File: config.mk
export PLATFORM = asap7
export DESIGN_NAME = seg_scan_ctrl
export DESIGN_NICKNAME = d
export VERILOG_FILES = /design/src/rtl/seg_scan_ctrl.sv
export SDC_FILE = /design/constraint.sdc
export NUM_CORES = 1
export LEC_CHECK = 0
export ABC_AREA = 1
export BUFFER_PORTS_ARGS = -buffer_cell BUFx4_ASAP7_75t_R
export CORE_MARGIN = 1
export CORE_UTILIZATION = 60
export CORNER = BC
export DETAILED_ROUTE_END_ITERATION = 8
export PLACE_DENSITY = 0.83
export SLEW_MARGIN = 20
export SYNTH_ARGS = -nofsm -noshare
export SYNTH_HDL_FRONTEND = slang
export SYNTH_SLANG_ARGS = --single-unit
File: constraint.sdc
# times in ps, capacitances in fF
create_clock -name clk -period 295 [get_ports clk]
set_input_delay 59 -clock clk [delete_from_list [all_inputs] [get_ports clk]]
set_output_delay 59 -clock clk [all_outputs]
set_load 0.5 [all_outputs]
File: src/rtl/seg_scan_ctrl.sv
// Multiplexed 7-segment scan controller: a frame-latched hex value, a guard gap
// before every digit slot, 16-tick brightness PWM and leading-zero blanking.
module seg_scan_ctrl #(
  parameter int NUM_DIGITS     = 2,
  parameter int GUARD_CYCLES   = 64,
  parameter int TICK_CYCLES    = 256,
  parameter int SEG_ACTIVE_LOW = 1,
  parameter int DIG_ACTIVE_LOW = 0
) (
  input  logic                    clk,
  input  logic                    reset,
  input  logic [4*NUM_DIGITS-1:0] value,
  input  logic [3:0]              brightness,
  input  logic                    lz_blank,
  output logic [6:0]              seg,
  output logic [NUM_DIGITS-1:0]   digit_en,
  output logic                    frame_start
);

  localparam int CMAX = (GUARD_CYCLES > TICK_CYCLES) ? GUARD_CYCLES : TICK_CYCLES;
  localparam int CW   = (CMAX > 1) ? $clog2(CMAX) : 1;
  localparam int DW   = (NUM_DIGITS > 1) ? $clog2(NUM_DIGITS) : 1;

  localparam logic [0:0] ST_GUARD = 1'b0;
  localparam logic [0:0] ST_ON    = 1'b1;

  // XOR masks: an "off" pattern in pin polarity, also used to flip active-high data
  localparam logic [6:0]            SEG_OFF = (SEG_ACTIVE_LOW != 0) ? 7'h7F : 7'h00;
  localparam logic [NUM_DIGITS-1:0] DIG_OFF = (DIG_ACTIVE_LOW != 0) ? {NUM_DIGITS{1'b1}} : '0;

  logic [0:0]              state;
  logic [CW-1:0]           cyc_cnt;
  logic [3:0]              tick_idx;
  logic [DW-1:0]           dig_idx;
  logic [4*NUM_DIGITS-1:0] shadow;

  logic                    frame_latch;
  logic                    lit;
  logic [3:0]              cur_nib;
  logic [NUM_DIGITS-1:0]   blank;
  logic                    zero_above;

  function automatic logic [6:0] hex_decode(input logic [3:0] nib);
    logic [6:0] s;
    case (nib)
      4'h0: s = 7'h3F; 4'h1: s = 7'h06; 4'h2: s = 7'h5B; 4'h3: s = 7'h4F;
      4'h4: s = 7'h66; 4'h5: s = 7'h6D; 4'h6: s = 7'h7D; 4'h7: s = 7'h07;
      4'h8: s = 7'h7F; 4'h9: s = 7'h6F; 4'hA: s = 7'h77; 4'hB: s = 7'h7C;
      4'hC: s = 7'h39; 4'hD: s = 7'h5E; 4'hE: s = 7'h79; default: s = 7'h71;
    endcase
    return s;
  endfunction

  assign frame_latch = (state == ST_GUARD) && (dig_idx == '0) && (cyc_cnt == '0);
  assign cur_nib     = shadow[int'(dig_idx)*4 +: 4];

  // A digit above 0 is blank only if it and every more-significant nibble are zero
  always_comb begin
    blank      = '0;
    zero_above = 1'b1;
    for (int i = NUM_DIGITS-1; i > 0; i--) begin
      zero_above = zero_above && (shadow[i*4 +: 4] == 4'h0);
      blank[i]   = lz_blank && zero_above;
    end
  end

  assign lit = (state == ST_ON) && (tick_idx < brightness) && !blank[dig_idx];

  always_ff @(posedge clk or posedge reset) begin
    if (reset) begin
      state    <= ST_GUARD;
      cyc_cnt  <= '0;
      tick_idx <= '0;
      dig_idx  <= '0;
      shadow   <= '0;
    end else begin
      case (state)
        ST_GUARD: begin
          if (cyc_cnt == CW'(GUARD_CYCLES-1)) begin
            state    <= ST_ON;
            cyc_cnt  <= '0;
            tick_idx <= '0;
          end else begin
            cyc_cnt <= cyc_cnt + 1'b1;
          end
        end
        default: begin
          if (cyc_cnt == CW'(TICK_CYCLES-1)) begin
            cyc_cnt  <= '0;
            tick_idx <= tick_idx + 1'b1;
            if (tick_idx == 4'hF) begin
              state   <= ST_GUARD;
              dig_idx <= (dig_idx == DW'(NUM_DIGITS-1)) ? '0 : dig_idx + 1'b1;
            end
          end else begin
            cyc_cnt <= cyc_cnt + 1'b1;
          end
        end
      endcase
      if (frame_latch) shadow <= value;
    end
  end

  // Registered pin stage; async reset forces everything dark mid-slot
  always_ff @(posedge clk or posedge reset) begin
    if (reset) begin
      seg         <= SEG_OFF;
      digit_en    <= DIG_OFF;
      frame_start <= 1'b0;
    end else begin
      seg         <= lit ? (hex_decode(cur_nib) ^ SEG_OFF) : SEG_OFF;
      digit_en    <= lit ? ((NUM_DIGITS'(1) << dig_idx) ^ DIG_OFF) : DIG_OFF;
      frame_start <= frame_latch;
    end
  end

endmodule

* Yosys cells after proc, flatten, opt, wreduce, memory -nomap -nowiden
Memory sizes are Yosys's and may differ from the RTL's. Index checks and enable logic that the tools add are counted.
Storage, ports and cells: bits in registers 32, ROM bits 112, bits of input ports 15, output and inout bits 10, word-level logic and storage cells 49, memories 1
Cells by class: $add $sub $neg 3, magnitude comparators 2, eq/ne operators 4, shift operators 2, multiplexer cells 15, bitwise gates (word level) 3, reductions and logical operators 11
Memories:
- (name not given) | depth 16, bits a word 7, rd ports 1, clocked after memory_dff 0, wr ports 0, RTL line 45 | case (nib)
Operators by type and width (count):
- 8-bit two-way mux | 3
- 4-bit two-way mux | 3
- 8-bit by 1-bit adder with 8-bit output (second input constant) | 1
- 8-bit by 6-bit == test with 1-bit output (second input constant) | 1
- 8-bit == test (second input constant) | 1
- 8-bit logical NOT | 1
- 8-bit by 4-bit variable part select with 4-bit output | 1
- 1-bit two-way mux | 7
- 7-bit two-way mux | 1
- 7-bit NOT | 1
- 1-bit logical AND | 5
- 4-bit by 1-bit adder with 4-bit output (second input constant) | 1
- 4-bit == test (second input constant) | 1
- 4-bit logical NOT | 1
- 4-bit less-than comparator | 1
- 3-bit AND reduction | 1
- 1-bit by 2-bit less-than comparator with 1-bit output (second input constant) | 1
- 2-bit two-way mux | 1
- 2-bit by 1-bit inequality test with 1-bit output (second input constant) | 1
- 1-bit NOT | 2
- 2-bit AND reduction | 1
- 2-bit nonzero test | 1
- 1-bit by 1-bit left shift with 2-bit output (first input constant) | 1
- 1-bit adder (second input constant) | 1
- 1-bit logical NOT | 1

* Depth between registers and ports, before layout
Gate-level depths: netlist of run 1.
word-level depth 7, gate-level depth with buffers 7, gate-level depth less buffers 7

* Worst setup path before layout of run 1
No wires, ideal clock.
kind flip-flop to flip-flop, start point register dig_idx, end point register seg[6], setup time 15.2 ps, arrival 157.4 ps, data required time 279.8 ps, path slack 122.4 ps, cell stages (with the launch flop) 7, buffers on the path 1, clock period less this slack 172.6 ps, path through DFFASRHQNx1 -> BUFx6f -> NAND2x1 -> OAI21x1 -> NAND2x1 -> AOI21x1 -> OAI21x1
Between the ends: longest elaborated chain between the ends 5, elaborated cells between the ends (all ways) 8, classes of those cells shift: 1; mux: 3; bitwise: 1; reduce/logical: 2; memory: 1
RTL lines:
- start, declared | RTL line 34 | logic [DW-1:0] dig_idx;
- start signal, assigned | RTL line 93 | dig_idx <= (dig_idx == DW'(NUM_DIGITS-1)) ? '0 : dig_idx + 1'b1;
- parallel branches: the longest is 4 deep, another holds memory read 16 x 7 bit
- 7-bit two-way mux (*) | RTL line 111 | seg <= lit ? (hex_decode(cur_nib) ^ SEG_OFF) : SEG_OFF;
- end signal, assigned | RTL line 111
- end, declared | RTL line 15 | output logic [6:0] seg,
Every way passes the cells marked *. The select of a mux whose other input is x is not followed. A chain may end at the register's enable or synchronous reset.

* Final worst setup path of run 1
start point register dig_idx, end point register shadow[0]
Between the ends: longest elaborated chain between the ends 3
RTL lines:
- 1-bit NOT | RTL line 54 | assign frame_latch = (state == ST_GUARD) && (dig_idx == '0) && (cyc_cnt == '0);
- 1-bit logical AND (2 in series) | RTL line 54
- net frame_latch | RTL line 37 | logic frame_latch;
- end signal, assigned | RTL line 100 | if (frame_latch) shadow <= value;
- end, declared | RTL line 35 | logic [4*NUM_DIGITS-1:0] shadow;
The timed path passes the listed nets, and every way through them passes these cells.

==> results of run 1 <==
==> kinds of logic (layout without fill, tap and decap cells) <==
logic type	after synthesis	count (layout)
AND/OR/NAND/NOR	84	84
buffers and inverters	39	69
other	1	32
AO/OA/AOI/OAI	46	46
XOR/XNOR	9	9
flip-flops	32	32
==> metrics by stage <==
step	total power, mW	cells	utilization
4_1_cts	0.272	322	0.748
5_1_grt	0.279	322	0.748
6_report	0.271	322	0.748
3_5_place_dp	0.164	314	0.731
3_3_place_gp	0.164	314	0.731
2_1_floorplan	0.154	242	-
==> final cells by class <==
| type | count | area (um2) | area share |
|---|---|---|---|
| multi-input cells | 139 | 14.8 | 0.425 |
| tie cells | 32 | 1.40 | 0.0401 |
| clock inverters | 1 | 0.0729 | 0.00209 |
| repair buffers | 26 | 2.62 | 0.0752 |
| inverters | 35 | 1.66 | 0.0476 |
| well taps | 50 | 1.46 | 0.0418 |
| flip-flops and latches | 32 | 12.1 | 0.348 |
| clock buffers | 7 | 0.714 | 0.0205 |
==> worst max-delay path: cells and delay by family (launching register included) <==
| family | cells | cell delay, ps |
|---|---|---|
| simple gates | 4 | 110 |
| flops | 1 | 64 |
| buf+inv | 1 | 16 |
==> report_power, final <==
part           internal [mW]  switching (mW)
Clock                 0.0549          0.0554
Combinational         0.0154          0.0274
Sequential             0.116         0.00142
==> final timing paths <==
kind	from	slack, ps	end	cells after the start
max	dig_idx	87	shadow[0]	5
min	value[5]	37	shadow[5]	3
max reg2reg	dig_idx	87	shadow[0]	5
min reg2reg	cyc_cnt[0]	40	cyc_cnt[0]	0
max in group asynchronous	reset	168	shadow[2]	3
min in group asynchronous	reset	57	cyc_cnt[0]	2
==> cell usage in the layout, fill, tap and decap left out, drive strengths merged <==
cell / instances
OAI21: 30
NAND2: 55
AOI22: 3
DFFASRHQN: 32
OA21: 3
AND3: 2
NAND3: 3
BUF: 33
TIEHI: 32
NOR2: 18
INV: 36
AND2: 3
AOI21: 5
OAI22: 1
XNOR2: 1
XOR2: 8
AO21: 4
OR4: 3
==> state kept, by name (all words and copies together) (netlist names) <==
signal	count
seg	7
dig_idx	1
frame_start	1
tick_idx	4
digit_en	2
state	1
cyc_cnt	8
shadow	8
==> layer usage <==
metal,track usage,wire length (um),up-vias
M7,0,0,-
M6,0,0,0
M5,0.0220,10,0
M4,0.0341,41,10
M3,0.146,215,83
M2,0.148,154,987
M1,-,-,741
==> results.md, run 1 <==
- Worst Setup Slack, final: ~87 ps
- Ports: 25
- Critical path's slowest cell: DFFASRHQNx1
- CTS Hold Bufs: 0
- Clock Sinks: 32
- Vias/cell: approximately 5.7
- Routability cong.: around 0.52
- PD cells: between 7000 and 8000 nW/um2
- Post-synth ARST share: 1.00
- DRT iter0 DRCs: 15
- Xor and xnor area share after synthesis: 0.0495
- Worst slack at placement: slightly above 90 ps
- DRT Wirelength: approximately 420 um
- Grt ovf: 0
- Hold slack final: ~37 ps
- Synth cell types: 25
- Reg clk slew, reported paths: about 22 ps
- Port Buffers: 24
- CP required: around 320 ps
- Min cycle time layout: roughly 210 ps
- H-tree levels: 2
- Mapped Area: just under 30 um2
- Setup TNS: 0 ps
- Synthesized-area fraction occupied by adder cells: 0
- DRT Pass-1 Iters: 2
- Ant. Diodes: 0
- Clock skew: roughly 3.2 ps
- Area Overhead vs Synth: 19.7%
- Full die area: between 80 and 90 um2
- CP Capture Type: flip-flop
- Fmax achieved: about 4800 MHz
- Post-CTS Repair Setup Buffers: 0
- Area after DPL: 34.1 um2
- First-pass GRT wire length: between 700 and 800 um
- Antenna viol nets, final: 0
- Top post-synthesis cells by count: 49 x NAND2x1, 32 x DFFASRHQNx1, 30 x INVx1, 30 x OAI21x1, 16 x NOR2x1
- Sequential share of the synthesized area: 0.416
- Die height: around 9 um
- Number of buffers created by CTS: 5
- Top FF cell, synth: DFFASRHQNx1
- HP Class: primary input to flip-flop
- Yosys top cell by area: DFFASRHQNx1
- WL/cell: 1.31 um
- Starting Density: 0.625
- Leak pwr: about 18 nW
- CTS resizes: 0
- Crit-path cells: INVx4, OR4x1, NOR2x2, NAND2x1, NAND2x1
- Synthesized instance count: between 200 and 250
- Largest family of logic cells by synthesized area: simple AND/OR/NAND/NOR gates
- Max_slew headroom: 0.560
- Detailed placement HPWL: between 300 and 400 um
- CTS max path bufs: 2
- CTS tree: built
- Max Cap Viol: 0
- Measured slew at the worst slew-check pin: 141 ps
- Yosys reg bits: 32
- Simple-gate portion of the synthesized area: 0.277
- Top cell type's share of synthesized area: 0.416
- Vias in the first global route: 1743
- Design Area, Final: about 35 um2
- Crit path DAT: roughly 230 ps
- DRC viols: 0
- Pins Over Slew Limit: 0
- Tcrit/Tclk final: 0.707
- Vias post-DR: 1821
- Critical path's largest stage delay: 64 ps
- Outcome: finished clean
- # nets final: 286
- Most common cell in the netlist: NAND2x1
- Die Wd: between 8 and 9 um
- Mean Syn Cell Area: 0.138 um2
- All-Layer GR Usage: 0.0718
- Most common cell on crit path: NAND2x1
- Max Fanout on Critical Path: 9
- Fin. Hold Viols: 0
- Share of cells above drive strength 1: 0.228
- FP Rows: 25
- Fill count: roughly 250
- Worst vdd ir: 2.68 mV
- Clock Latency Late Sink: 37 ps
- # setup viols final: 0
- Unrepaired setup endpoints after global routing: false
- Critical path launch point type: flip-flop
- Synth warn: 1
- Setup Crit Path Kind: flip-flop to flip-flop
- Compound-Gate Fraction of Synth Area: 0.183
- Pin count of the biggest net entering global routing: 22
- Core ar.: 46.7 um2
- CTS root buf: BUFx2
- Area contributors post-synth: DFFASRHQNx1 42%, NAND2x1 15%, OAI21x1 12%, NOR2x1 4.8%, INVx1 4.5%
(Power assumes the default switching activity.)
==> run 2: changes to the inputs <==
CORE_UTILIZATION = 59   (was 60)
PLACE_DENSITY = 0.82   (was 0.83)
clock period = 213 ps   (was 295 ps; I/O delays follow)
==> results.md, run 2 (synthesis gave the netlist of run 1 again) <==
- Worst vdd ir: ~3.1 mV
- CP required: around 240 ps
- Starting Density: 0.620
- Vias/cell: about 5.7
- Critical path's largest stage delay: 60 ps
- Max Cap Viol: 0
- Detailed placement HPWL: around 350 um
- Buffers and inverters on the worst path: 1
- Pin count of the biggest net entering global routing: 24
- FP Rows: 25
- Fmax achieved: roughly 5300 MHz
- Fin. Hold Viols: 0
- HP Class: primary input to flip-flop
- Clock Latency Late Sink: approximately 38 ps
- Setup Crit Path Kind: flip-flop to flip-flop
- CTS root buf: BUFx2
- Top flop regs: cyc_cnt (8), shadow (8), seg (7)
- CTS max path bufs: 2
- Antenna viol nets, final: 0
- Outcome: finished clean
- CTS resizes: 0
- Critical path's slowest cell: DFFASRHQNx1
- Pins Over Slew Limit: 0
- Worst Setup Slack, final: ~24 ps
- CP Capture Type: flip-flop
- Clock Sinks: 32
- # nets final: 289
- Die height: 9.03 um
- Max Fanout on Critical Path: 7
- Most frequent cells in the layout: 49 x NAND2x1, 32 x DFFASRHQNx1, 32 x TIEHIx1, 30 x INVx1, 30 x OAI21x1
- Area after DPL: between 30 and 40 um2
- Worst slack at placement: just under 30 ps
- Setup TNS: 0 ps
- Share of cells above drive strength 1: 0.236
- Area Overhead vs Synth: 20.6%
- CP delay by family, top: flip-flops
- DRT Wirelength: 420 um
- Crit-path cells: BUFx3, NAND2x1, OAI21x1, NAND2x1, AOI21x1, OAI21x1
- All-Layer GR Usage: 0.0726
- Ant. Diodes: 0
- Design Area, Final: approximately 35 um2
- DRT iter0 DRCs: 32
- Clock skew: about 3.7 ps
- Full die area: about 82 um2
- H-tree levels: 2
- Min cycle time layout: 189 ps
- First-pass GRT wire length: between 700 and 800 um
- Die Wd: about 9 um
- Critical path launch point type: flip-flop
- PD cells: between 10000 and 15000 nW/um2
- Port Buffers: 24
- Core ar.: approximately 47 um2
- Measured slew at the worst slew-check pin: ~77 ps
- # setup viols final: 0
- Crit path DAT: between 200 and 250 ps
- Number of buffers created by CTS: 5
- DRT Pass-1 Iters: 3
- Vias in the first global route: ~1800
- Grt ovf: 0
- Tcrit/Tclk final: 0.888
- Max_slew headroom: 0.759
- Unrepaired setup endpoints after global routing: false
- Reg clk slew, reported paths: 23 ps
- CTS Hold Bufs: 0
- Ports: 25
- Hold slack final: approximately 20 ps
- Vias post-DR: 1843
- Post-CTS Repair Setup Buffers: 0
- Post-layout util: 0.748
- Commonest non-fill, non-tap cell in the layout: NAND2x1
- Leak pwr: 18.9 nW
- CTS tree: built
- WL/cell: between 1 and 1.5 um
- Routability cong.: ~0.55
- DRC viols: 0
-- run 2: cell types whose count changed in the layout (fill, tap and decap cells not counted) --
cell	change
BUFx3	+3
-- run 2: per-stage QoR --
step	instances	power, mW
after floorplan	242	0.213
after global placement	317	0.227
after detailed placement	317	0.227
after CTS	325	0.378
after global routing	325	0.387
final	325	0.376
-- run 2: where the power goes --
group          switching (mW)  internal (mW)  total (mW)
logic                  0.0382         0.0213      0.0595
registers             0.00198          0.161       0.163
clock network          0.0774         0.0760       0.153
total                   0.118          0.258       0.376
-- run 2: worst paths after layout --
check,from,end,slack [ps],cells past startpoint
hold reg to reg,cyc_cnt[0],cyc_cnt[0],40,0
setup / recovery,dig_idx,seg[6],24,6
setup reg to reg,dig_idx,seg[6],24,6
min in group asynchronous,reset,shadow[3],24,2
hold / removal,value[1],shadow[1],20,3
max in group asynchronous,reset,shadow[6],127,3
-- run 2: final cells by class --
class | count | area (um2)
Inverter | 35 | 1.66
Multi-Input combinational cell | 139 | 14.8
Tap cell | 50 | 1.46
Tie cell | 32 | 1.40
Sequential cell | 32 | 12.1
Clock buffer | 7 | 0.714
Fill cell | 248 | 11.9
Clock inverter | 1 | 0.0729
Timing Repair Buffer | 29 | 2.89
-- run 2: routing by layer --
layer	part of all wire	global-route usage	up-vias	wire length, um
M4	0.083	0.0302	16	35
M6	0	0	0	0
M3	0.50	0.142	69	212
M2	0.37	0.156	1011	156
M5	0.036	0.0289	0	15
M7	0	0	-	0
M1	-	-	747	-
-- run 2: worst min-delay path: stages --
cell and delay [ps]:
BUFx4 16, NAND2x1 8, NAND2x1 6
